File: src/rtl/relojes_pkg.sv
// Shared definitions for the divided-clock checker: FSM states,
// err_code bit positions and the default divider ratios.
package relojes_pkg;

   typedef enum logic [1:0] {
      ST_IDLE   = 2'd0,
      ST_ACQ    = 2'd1,
      ST_LOCKED = 2'd2,
      ST_ERROR  = 2'd3
   } state_t;

   // err_code bit positions
   localparam int ERR_CLK4  = 0;
   localparam int ERR_CLK2  = 1;
   localparam int ERR_CLK   = 2;
   localparam int ERR_PHASE = 3;

   // Default divider ratios, in clk32f cycles
   localparam int DIV4_DEF  = 8;
   localparam int DIV2_DEF  = 16;
   localparam int DIV1_DEF  = 32;
   localparam int LOCKN_DEF = 2;
   localparam int CW_DEF    = 7;

   // Width of the consecutive-good-period counter
   localparam int GOOD_W = 4;

endpackage

File: src/rtl/verif_relojes_per_chk.sv
// Per-channel checker: samples one divided clock, detects its edges and
// flags a bad period, a bad high time or a stopped clock.
module per_chk #(
   parameter int DIV = 8,
   parameter int CW  = 7
) (
   input  logic clk,
   input  logic reset,
   input  logic sig,
   output logic rise,
   output logic fail,
   output logic seen
);

   localparam logic [CW-1:0] MAX_C   = '1;
   localparam logic [CW-1:0] DIV_C   = CW'(DIV);
   localparam logic [CW-1:0] HALF_C  = CW'(DIV / 2);
   localparam logic [CW-1:0] STUCK_C = CW'(2 * DIV);

   logic          q;
   logic          p;
   logic          fall;
   logic [CW-1:0] cnt;
   logic [CW-1:0] hcnt;

   assign rise = q & ~p;
   assign fall = ~q & p;

   // Sampler, edge history, saturating period/high counters and first-rise flag
   always_ff @(posedge clk) begin
      if (reset) begin
         q    <= 1'b0;
         p    <= 1'b0;
         cnt  <= '0;
         hcnt <= '0;
         seen <= 1'b0;
      end else begin
         q <= sig;
         p <= q;
         if (rise)
            cnt <= CW'(1);
         else if (cnt != MAX_C)
            cnt <= CW'(cnt + 1'b1);
         if (!q)
            hcnt <= '0;
         else if (hcnt != MAX_C)
            hcnt <= CW'(hcnt + 1'b1);
         if (rise)
            seen <= 1'b1;
      end
   end

   // A channel fails on a wrong period at a rise, a wrong high time at a fall,
   // or whenever too long has passed since the last rise
   always_comb begin
      fail = seen & ((rise & (cnt != DIV_C)) |
                     (fall & (hcnt != HALF_C)) |
                     (cnt > STUCK_C));
   end

endmodule

File: src/rtl/verif_relojes.sv
// Checker for the clock divider outputs: per-channel period/duty checks,
// mutual phase check and a lock/error FSM with sticky error codes.
module verif_relojes
   import relojes_pkg::*;
#(
   parameter int DIV4  = DIV4_DEF,
   parameter int DIV2  = DIV2_DEF,
   parameter int DIV1  = DIV1_DEF,
   parameter int LOCKN = LOCKN_DEF,
   parameter int CW    = CW_DEF
) (
   input  logic       clk32f,
   input  logic       reset,
   input  logic       clk4f,
   input  logic       clk2f,
   input  logic       clk,
   output logic       locked,
   output logic       error,
   output logic [3:0] err_code,
   output logic [1:0] state
);

   logic rise4, rise2, rise1;
   logic fail4, fail2, fail1;
   logic seen4, seen2, seen1;
   logic phase_fail;
   logic [3:0] chan_fail;

   state_t            state_r, state_nxt;
   logic [GOOD_W-1:0] good, good_nxt;
   logic [3:0]        err_nxt;

   per_chk #(.DIV(DIV4), .CW(CW)) u_chk4 (
      .clk(clk32f), .reset(reset), .sig(clk4f),
      .rise(rise4), .fail(fail4), .seen(seen4)
   );

   per_chk #(.DIV(DIV2), .CW(CW)) u_chk2 (
      .clk(clk32f), .reset(reset), .sig(clk2f),
      .rise(rise2), .fail(fail2), .seen(seen2)
   );

   per_chk #(.DIV(DIV1), .CW(CW)) u_chk1 (
      .clk(clk32f), .reset(reset), .sig(clk),
      .rise(rise1), .fail(fail1), .seen(seen1)
   );

   // Every slower rise must coincide with a rise of each faster clock
   always_comb begin
      phase_fail = (rise1 & ~(rise2 & rise4)) | (rise2 & ~rise4);
      chan_fail  = '0;
      chan_fail[ERR_CLK4]  = fail4;
      chan_fail[ERR_CLK2]  = fail2;
      chan_fail[ERR_CLK]   = fail1;
      chan_fail[ERR_PHASE] = phase_fail;
   end

   // Next-state logic; a rise detected this cycle counts as seen so the
   // first aligned rise of all three clocks can start acquisition, and a
   // failure restarts the good count so the next clean clk rise is the first
   always_comb begin
      state_nxt = state_r;
      good_nxt  = good;
      err_nxt   = err_code;
      case (state_r)
         ST_IDLE: begin
            good_nxt = '0;
            if (rise1 && (seen4 || rise4) && (seen2 || rise2) && (seen1 || rise1))
               state_nxt = ST_ACQ;
         end
         ST_ACQ: begin
            if (|chan_fail)
               good_nxt = '0;
            else if (good >= GOOD_W'(LOCKN))
               state_nxt = ST_LOCKED;
            else if (rise1)
               good_nxt = GOOD_W'(good + 1'b1);
         end
         ST_LOCKED: begin
            if (|chan_fail) begin
               state_nxt = ST_ERROR;
               err_nxt   = chan_fail;
            end
         end
         ST_ERROR: begin
            err_nxt = err_code | chan_fail;
         end
         default: state_nxt = ST_IDLE;
      endcase
   end

   // State, good counter and error code registers
   always_ff @(posedge clk32f) begin
      if (reset) begin
         state_r  <= ST_IDLE;
         good     <= '0;
         err_code <= '0;
      end else begin
         state_r  <= state_nxt;
         good     <= good_nxt;
         err_code <= err_nxt;
      end
   end

   // Status flags follow the state register one cycle later
   always_ff @(posedge clk32f) begin
      if (reset) begin
         locked <= 1'b0;
         error  <= 1'b0;
      end else begin
         locked <= (state_r == ST_LOCKED);
         error  <= (state_r == ST_ERROR);
      end
   end

   assign state = state_r;

endmodule

File: config.mk
export PLATFORM = asap7
export DESIGN_NAME = verif_relojes
export DESIGN_NICKNAME = d
export VERILOG_FILES = /design/src/rtl/relojes_pkg.sv /design/src/rtl/verif_relojes_per_chk.sv /design/src/rtl/verif_relojes.sv
export SDC_FILE = /design/constraint.sdc
export NUM_CORES = 1
export LEC_CHECK = 0
export BUFFER_PORTS_ARGS = -buffer_cell BUFx2_ASAP7_75t_R
export CAP_MARGIN = 20
export CORE_ASPECT_RATIO = 2
export CORE_MARGIN = 1.2
export CORE_UTILIZATION = 43
export CORNER = TC
export CTS_CLUSTER_DIAMETER = 50
export DETAILED_ROUTE_END_ITERATION = 8
export HOLD_SLACK_MARGIN = 6.0
export PLACE_DENSITY = 0.58
export SYNTH_ARGS = -nofsm -noshare
export SYNTH_HDL_FRONTEND = slang
export SYNTH_SLANG_ARGS = --single-unit
export TNS_END_PERCENT = 20
File: constraint.sdc
# times in ps, capacitances in fF
create_clock -name clk32f -period 360 [get_ports clk32f]
set_input_delay 108 -clock clk32f [delete_from_list [all_inputs] [get_ports clk32f]]
set_output_delay 108 -clock clk32f [all_outputs]
set_load 0.5 [all_outputs]
==> results of run 1 <==
==> sequential cells by signal (all words and copies together), names as in the netlist <==
| name | count |
|---|---|
| err_code | 4 |
| error | 1 |
| good | 4 |
| locked | 1 |
| state | 2 |
| u_chk1.cnt | 7 |
| u_chk1.hcnt | 7 |
| u_chk1.p | 1 |
| u_chk1.q | 1 |
| u_chk1.seen | 1 |
| u_chk2.cnt | 7 |
| u_chk2.hcnt | 7 |
| u_chk2.p | 1 |
| u_chk2.q | 1 |
| u_chk2.seen | 1 |
| u_chk4.cnt | 7 |
| u_chk4.hcnt | 7 |
| u_chk4.p | 1 |
| u_chk4.q | 1 |
| u_chk4.seen | 1 |
==> cell families (layout without fill, tap and decap cells) <==
group	after synthesis	in the layout	share of synthesized area, %
buffers and inverters	44	66	5.54
AO/OA/AOI/OAI	65	65	18.9
flip-flops	63	63	43.4
XOR/XNOR	9	9	3.41
AND/OR/NAND/NOR	130	130	28.8
==> synth_stat cells, drive strengths merged (2+ instances only) <==
cell type	n	area, µm²
XOR2	4	0.642
XNOR2	5	0.802
DFFHQN	63	18.4
AOI21	9	1.05
OR5	4	0.467
AND5	7	0.816
INV	37	1.65
AO22	2	0.292
NAND2	19	1.66
OR3	14	1.22
AND2	19	1.66
OA211	16	1.87
OR4	11	1.12
AND3	20	1.78
OR2	7	0.612
NOR2	21	1.90
OA21	11	1.12
AOI211	7	1.22
AO21	9	0.802
OAI21	7	0.816
AND4	6	0.642
BUF	7	0.700
==> layout by cell type, fill, tap and decap left out, types with 8 or more instances in the layout <==
cell type | netlist | final
NAND2x1 | 19 | 19
OR3x1 | 14 | 14
AND2x2 | 19 | 19
OR4x1 | 11 | 11
AND3x1 | 18 | 18
AO21x1 | 8 | 8
AOI21x1 | 9 | 9
BUFx4 | 0 | 9
BUFx2 | 4 | 14
OA21x2 | 11 | 11
OA211x2 | 16 | 16
NOR2x1 | 20 | 20
INVx1 | 35 | 35
DFFHQNx1 | 63 | 63
==> power breakdown <==
group / switching (µW) / internal [µW]
combinational: 13.4 / 12.4
sequential: 6.83 / 211
clock: 73.8 / 91.0
total: 94.0 / 314
==> path summary, 6_finish.rpt <==
| kind | slack [ps] | depth (start not counted) | to |
|---|---|---|---|
| worst min-delay path | 59 | 1 | u_chk1.seen$_SDFFE_PP0P_ |
| worst min register to register | 59 | 1 | u_chk1.seen$_SDFFE_PP0P_ |
| worst max-delay path | 49 | 2 | state[1] |
| worst max register to register | 60 | 6 | err_code[0]$_SDFFE_PP0P_ |
==> per-stage QoR <==
stage	std cells	utilization, %
2_1_floorplan	311	-
3_3_place_gp	419	47.5
3_5_place_dp	419	47.5
4_1_cts	435	49.5
5_1_grt	435	49.5
6_report	435	49.5
==> layer usage <==
metal  share of wire, %  track usage (%)
M2                   36             10.7
M3                   58             14.4
M4                  3.2             1.81
M5                  2.4             2.21
M6                    0                0
M7                    0                0
==> area by class of cell <==
class	count	area, µm²
Multi-Input combinational cell	204	21.7
Clock buffer	15	1.79
Clock inverter	1	0.0729
Sequential cell	63	18.4
Fill cell	551	48.4
Timing Repair Buffer	13	0.962
Tap cell	102	2.97
Inverter	37	1.65
==> out/summary.txt, run 1 <==
Fin nets = 333
First-pass GRT wire length = 1200 µm
Worst Path Required = 252 ps
Clock period minus worst slack = 311 ps
Async SR Flop Fraction = 0%
Max Freq = 3210 MHz
RSZ-0062 raised after global routing = false
Crit path kind = reg2out
GRT overflow = 0
Total Routing Usage GR = 6.09%
Io pins = 13
Setup bufs post-CTS = 0
Die height = 16.4 µm
Clk buf depth = 2
Core Rows = 51
Clock Latency Late Sink = 62 ps
Worst Hold Launch = u_chk1.seen$_SDFFE_PP0P_
DRT Pass-1 Iters = 2
Die area = 155 µm²
CP Launch Type = register
Reg clk slew, reported paths = 21 ps
Max-cap viol count = 0
Ant diodes = 0
Residual DRC = 0
Worst Skew = 4.13 ps
Post-CTS Resized = 0
Dpl cell area = 45.6 µm²
Warnings from Yosys = 1
Final hold violations = 0
CP startpoint = state[1]$_SDFFE_PP0P_
Largest net degree at the start of global routing = 17
WP buf/inv = 2
Tot Pwr = 408 µW
P_leak = 0.0407 µW
Slack of the critical path = 48.8 ps
Detailed router's first-iteration violation count = 35
Vias in the first global route = 2661
Cell variety after synth = 35
Clock Sinks = 63
CTS Root Buffer Type = BUFx4
Max VDD drop = 1.51 mV
Post-Place Setup Slack = 61.1 ps
Final Setup Violations = 0
Final worst-path cycle share = 86.5%
M3 Routed Length = 419 µm
Core footprint = 95.9 µm²
Worst r2r src = u_chk1.cnt[0]$_SDFFE_PP0P_
Antenna Nets Post-Route = 0
Layout cell share with drive strength beyond 1 = 31.2%
Die width = 9.42 µm
Final wirelength = 721 µm
Slew @ Worst Pin = 108 ps
Slew Viols, Final = 0
Rel. slew slack = 66.2%
Effective utilization at floorplan = 44.2%
CTS tree = done
Wl on M2 = 261 µm
DR vias/cell = 6.05
HPWL Detailed = 544 µm
Synthesis-stage register bit count = 63
Ys flop type = DFFHQNx1
Slowest stage delay, CP = 90 ps
Synthesized Nets = 316
Drt wl/cell = 1.66 µm
Register area share after synthesis = 43.4%
Min-delay worst type = reg2reg
Avg Inst Size Synth = 0.136 µm²
DR vias = 2631
M4 routed WL = 23 µm
Area Overhead vs Synth = 12.0%
Post-route cell area = 47.5 µm²
CP Cell Sequence = INVx2, BUFx2
Critical path fanouts, max = 10
CP max-delay cell = DFFHQNx1
CP endpoint kind = output pin
TritonCTS buffer count = 9
CP top delay family = flip-flops
Status = finished, final reports clean
GPL Wtd Cong = 0.517
H-tree levels = 3
Setup TNS = 0 ps
Data arrival, critical path = 203 ps
Port Buffers = 12
Hold WS = 59.5 ps
Synthesized area = 42.4 µm²
CTS Hold Bufs = 0
Cell count after synthesis = 311
Pwr per Cell Area = 8600 nW/µm²
No activity file was read; power rests on OpenSTA's default activity.
==> run 2: changes to the inputs <==
--- a/config.mk
+++ b/config.mk
@@ -7,14 +7,16 @@
 export LEC_CHECK = 0
 export BUFFER_PORTS_ARGS = -buffer_cell BUFx2_ASAP7_75t_R
 export CAP_MARGIN = 20
+export CELL_PAD_IN_SITES_DETAIL_PLACEMENT = 1
+export CELL_PAD_IN_SITES_GLOBAL_PLACEMENT = 2
 export CORE_ASPECT_RATIO = 2
 export CORE_MARGIN = 1.2
-export CORE_UTILIZATION = 43
+export CORE_UTILIZATION = 38
 export CORNER = TC
 export CTS_CLUSTER_DIAMETER = 50
 export DETAILED_ROUTE_END_ITERATION = 8
 export HOLD_SLACK_MARGIN = 6.0
-export PLACE_DENSITY = 0.58
+export PLACE_DENSITY = 0.72
 export SYNTH_ARGS = -nofsm -noshare
 export SYNTH_HDL_FRONTEND = slang
 export SYNTH_SLANG_ARGS = --single-unit
==> run 2 against run 1 <==
Compared with the run above: combinational power is 2% higher; first-iteration DRC count is 51% higher; core utilization is 5.6 points lower; via count is 3.0% higher; sequential power about the same.
==> out/summary.txt, run 2 (synthesis gave the netlist of run 1 again) <==
Core Rows = 54 (+5.9%)
Reg clk slew, reported paths = 20 ps (about the same)
Die width = 9.87 µm (+4.7%)
Worst Skew = 3.89 ps (-0.242 ps)
Clock Latency Late Sink = 61 ps (about the same)
Residual DRC = 0 (unchanged)
Die height = 17.3 µm (+5.4%)
Worst Path Required = 252 ps (about the same)
Min-delay worst type = reg2reg
Status = finished, final reports clean
Setup TNS = 0 ps (unchanged)
Crit path kind = reg2out
Most common cell after layout, fill and taps aside = DFFHQNx1
CP Launch Type = register
Detailed router's first-iteration violation count = 53 (+51%)
DR vias = 2711 (+3.0%)
CTS tree = done
Slack of the critical path = 48.2 ps (-0.581 ps)
Drt wl/cell = 1.78 µm (+7.6%)
Final hold violations = 0 (unchanged)
Total Routing Usage GR = 6.05% (-0.036 points)
Max Freq = 3210 MHz (-0.19%)
DR vias/cell = 6.16 (+1.9%)
CTS Root Buffer Type = BUFx4
H-tree levels = 3 (unchanged)
Final wirelength = 785 µm (+8.9%)
HPWL Detailed = 604 µm (+11%)
M3 Routed Length = 462 µm (+10%)
Slowest stage delay, CP = 90 ps (about the same)
Post-Place Setup Slack = 55.3 ps (-5.85 ps)
Core footprint = 108 µm² (+12%)
GRT overflow = 0 (unchanged)
TritonCTS buffer count = 9 (unchanged)
Antenna Nets Post-Route = 0 (unchanged)
Max-cap viol count = 0 (unchanged)
Critical path fanouts, max = 10 (unchanged)
Pwr per Cell Area = 8150 nW/µm² (-5.2%)
Io pins = 13 (unchanged)
M4 routed WL = 26 µm (+13%)
CP max-delay cell = DFFHQNx1
Largest net degree at the start of global routing = 11 (-6)
First-pass GRT wire length = 1320 µm (+10%)
Rel. slew slack = 72.1% (+5.9 points)
Clock Sinks = 63 (unchanged)
Fin nets = 334 (+0.30%)
Setup bufs post-CTS = 0 (unchanged)
Slew Viols, Final = 0 (unchanged)
Effective utilization at floorplan = 39.3% (-4.9 points)
WP buf/inv = 2 (unchanged)
Most frequent cells in the layout = 63 x DFFHQNx1, 35 x INVx1, 20 x NOR2x1
Layout cell share with drive strength beyond 1 = 31.0% (-0.21 points)
Clock period minus worst slack = 312 ps (+0.581 ps)
CP endpoint kind = output pin
Area Overhead vs Synth = 11.8%
CP Cell Sequence = INVx2, BUFx2
DRT Pass-1 Iters = 2 (unchanged)
Final worst-path cycle share = 86.6% (+0.16 points)
Port Buffers = 12 (unchanged)
Ant diodes = 0 (unchanged)
Vias in the first global route = 2810 (+5.6%)
Max VDD drop = 1.73 mV (+15%)
Slew @ Worst Pin = 89.2 ps (-18.9 ps)
P_leak = 0.0402 µW (-1.1%)
Final Setup Violations = 0 (unchanged)
RSZ-0062 raised after global routing = false
Post-CTS Resized = 0 (unchanged)
Clk buf depth = 2 (unchanged)
Data arrival, critical path = 204 ps (about the same)
GPL Wtd Cong = 0.515 (-0.35%)
Hold WS = 59.1 ps (-0.346 ps)
# fillers = 684 (+24%)
Wl on M2 = 273 µm (+4.6%)
CTS Hold Bufs = 0 (unchanged)
CP top delay family = flip-flops
Die area = 171 µm² (+10%)
-- run 2: changes by cell type in the layout (fill, tap and decap cells not counted), sizes merged --
cell	before	now
INV	38	37
-- run 2: where the power goes --
part | leakage (µW) | total, µW | switching [µW] | internal, µW
sequential | 0.0139 | 218 | 6.96 | 211
combinational | 0.0245 | 26.3 | 13.7 | 12.6
clock | 0.00179 | 142 | 70.0 | 71.9
total | 0.0402 | 386 | 90.6 | 295
-- run 2: layout make-up --
type / instances / area [µm²] / area share (%)
inverters: 37 / 1.65 / 3.48
well taps: 108 / 3.15 / 6.65
flip-flops and latches: 63 / 18.4 / 38.8
repair buffers: 14 / 1.05 / 2.22
multi-input cells: 204 / 21.7 / 45.7
clock buffers: 14 / 1.50 / 3.17
-- run 2: worst reg2reg max path, stage by stage (launching register included) --
cell and delay (ps):
DFFHQNx1 77, AND5x1 51, AO211x2 30, AOI211x1 29
NOR2x2 32, AND3x2 40, OA211x2 29
-- run 2: path summary, 6_finish.rpt --
path,from,to,slack (ps),cells after the start
min reg2reg,u_chk1.seen$_SDFFE_PP0P_,u_chk1.seen$_SDFFE_PP0P_,59,1
min,u_chk1.seen$_SDFFE_PP0P_,u_chk1.seen$_SDFFE_PP0P_,59,1
max reg2reg,u_chk1.cnt[0]$_SDFFE_PP0P_,err_code[1]$_SDFFE_PP0P_,58,6
max,state[1]$_SDFFE_PP0P_,state[1],48,2
-- run 2: routing by layer --
metal / vias up / track usage (%) / part of all wire [%]
M1: 1123 / - / -
M2: 1509 / 10.4 / 35
M3: 60 / 14.5 / 59
M4: 19 / 1.62 / 3.3
M5: 0 / 2.43 / 2.9
M6: 0 / 0 / 0
M7: - / 0 / 0
-- run 2: per-stage QoR --
stage / total power (µW) / util, % / area, µm² / std cells
3_3_place_gp: 253 / 42.5 / 45.9 / 426
6_report: 386 / 43.9 / 47.4 / 440
3_5_place_dp: 253 / 42.5 / 45.9 / 426
4_1_cts: 389 / 43.9 / 47.4 / 440
2_1_floorplan: 249 / - / 42.4 / 311
5_1_grt: 396 / 43.9 / 47.4 / 440
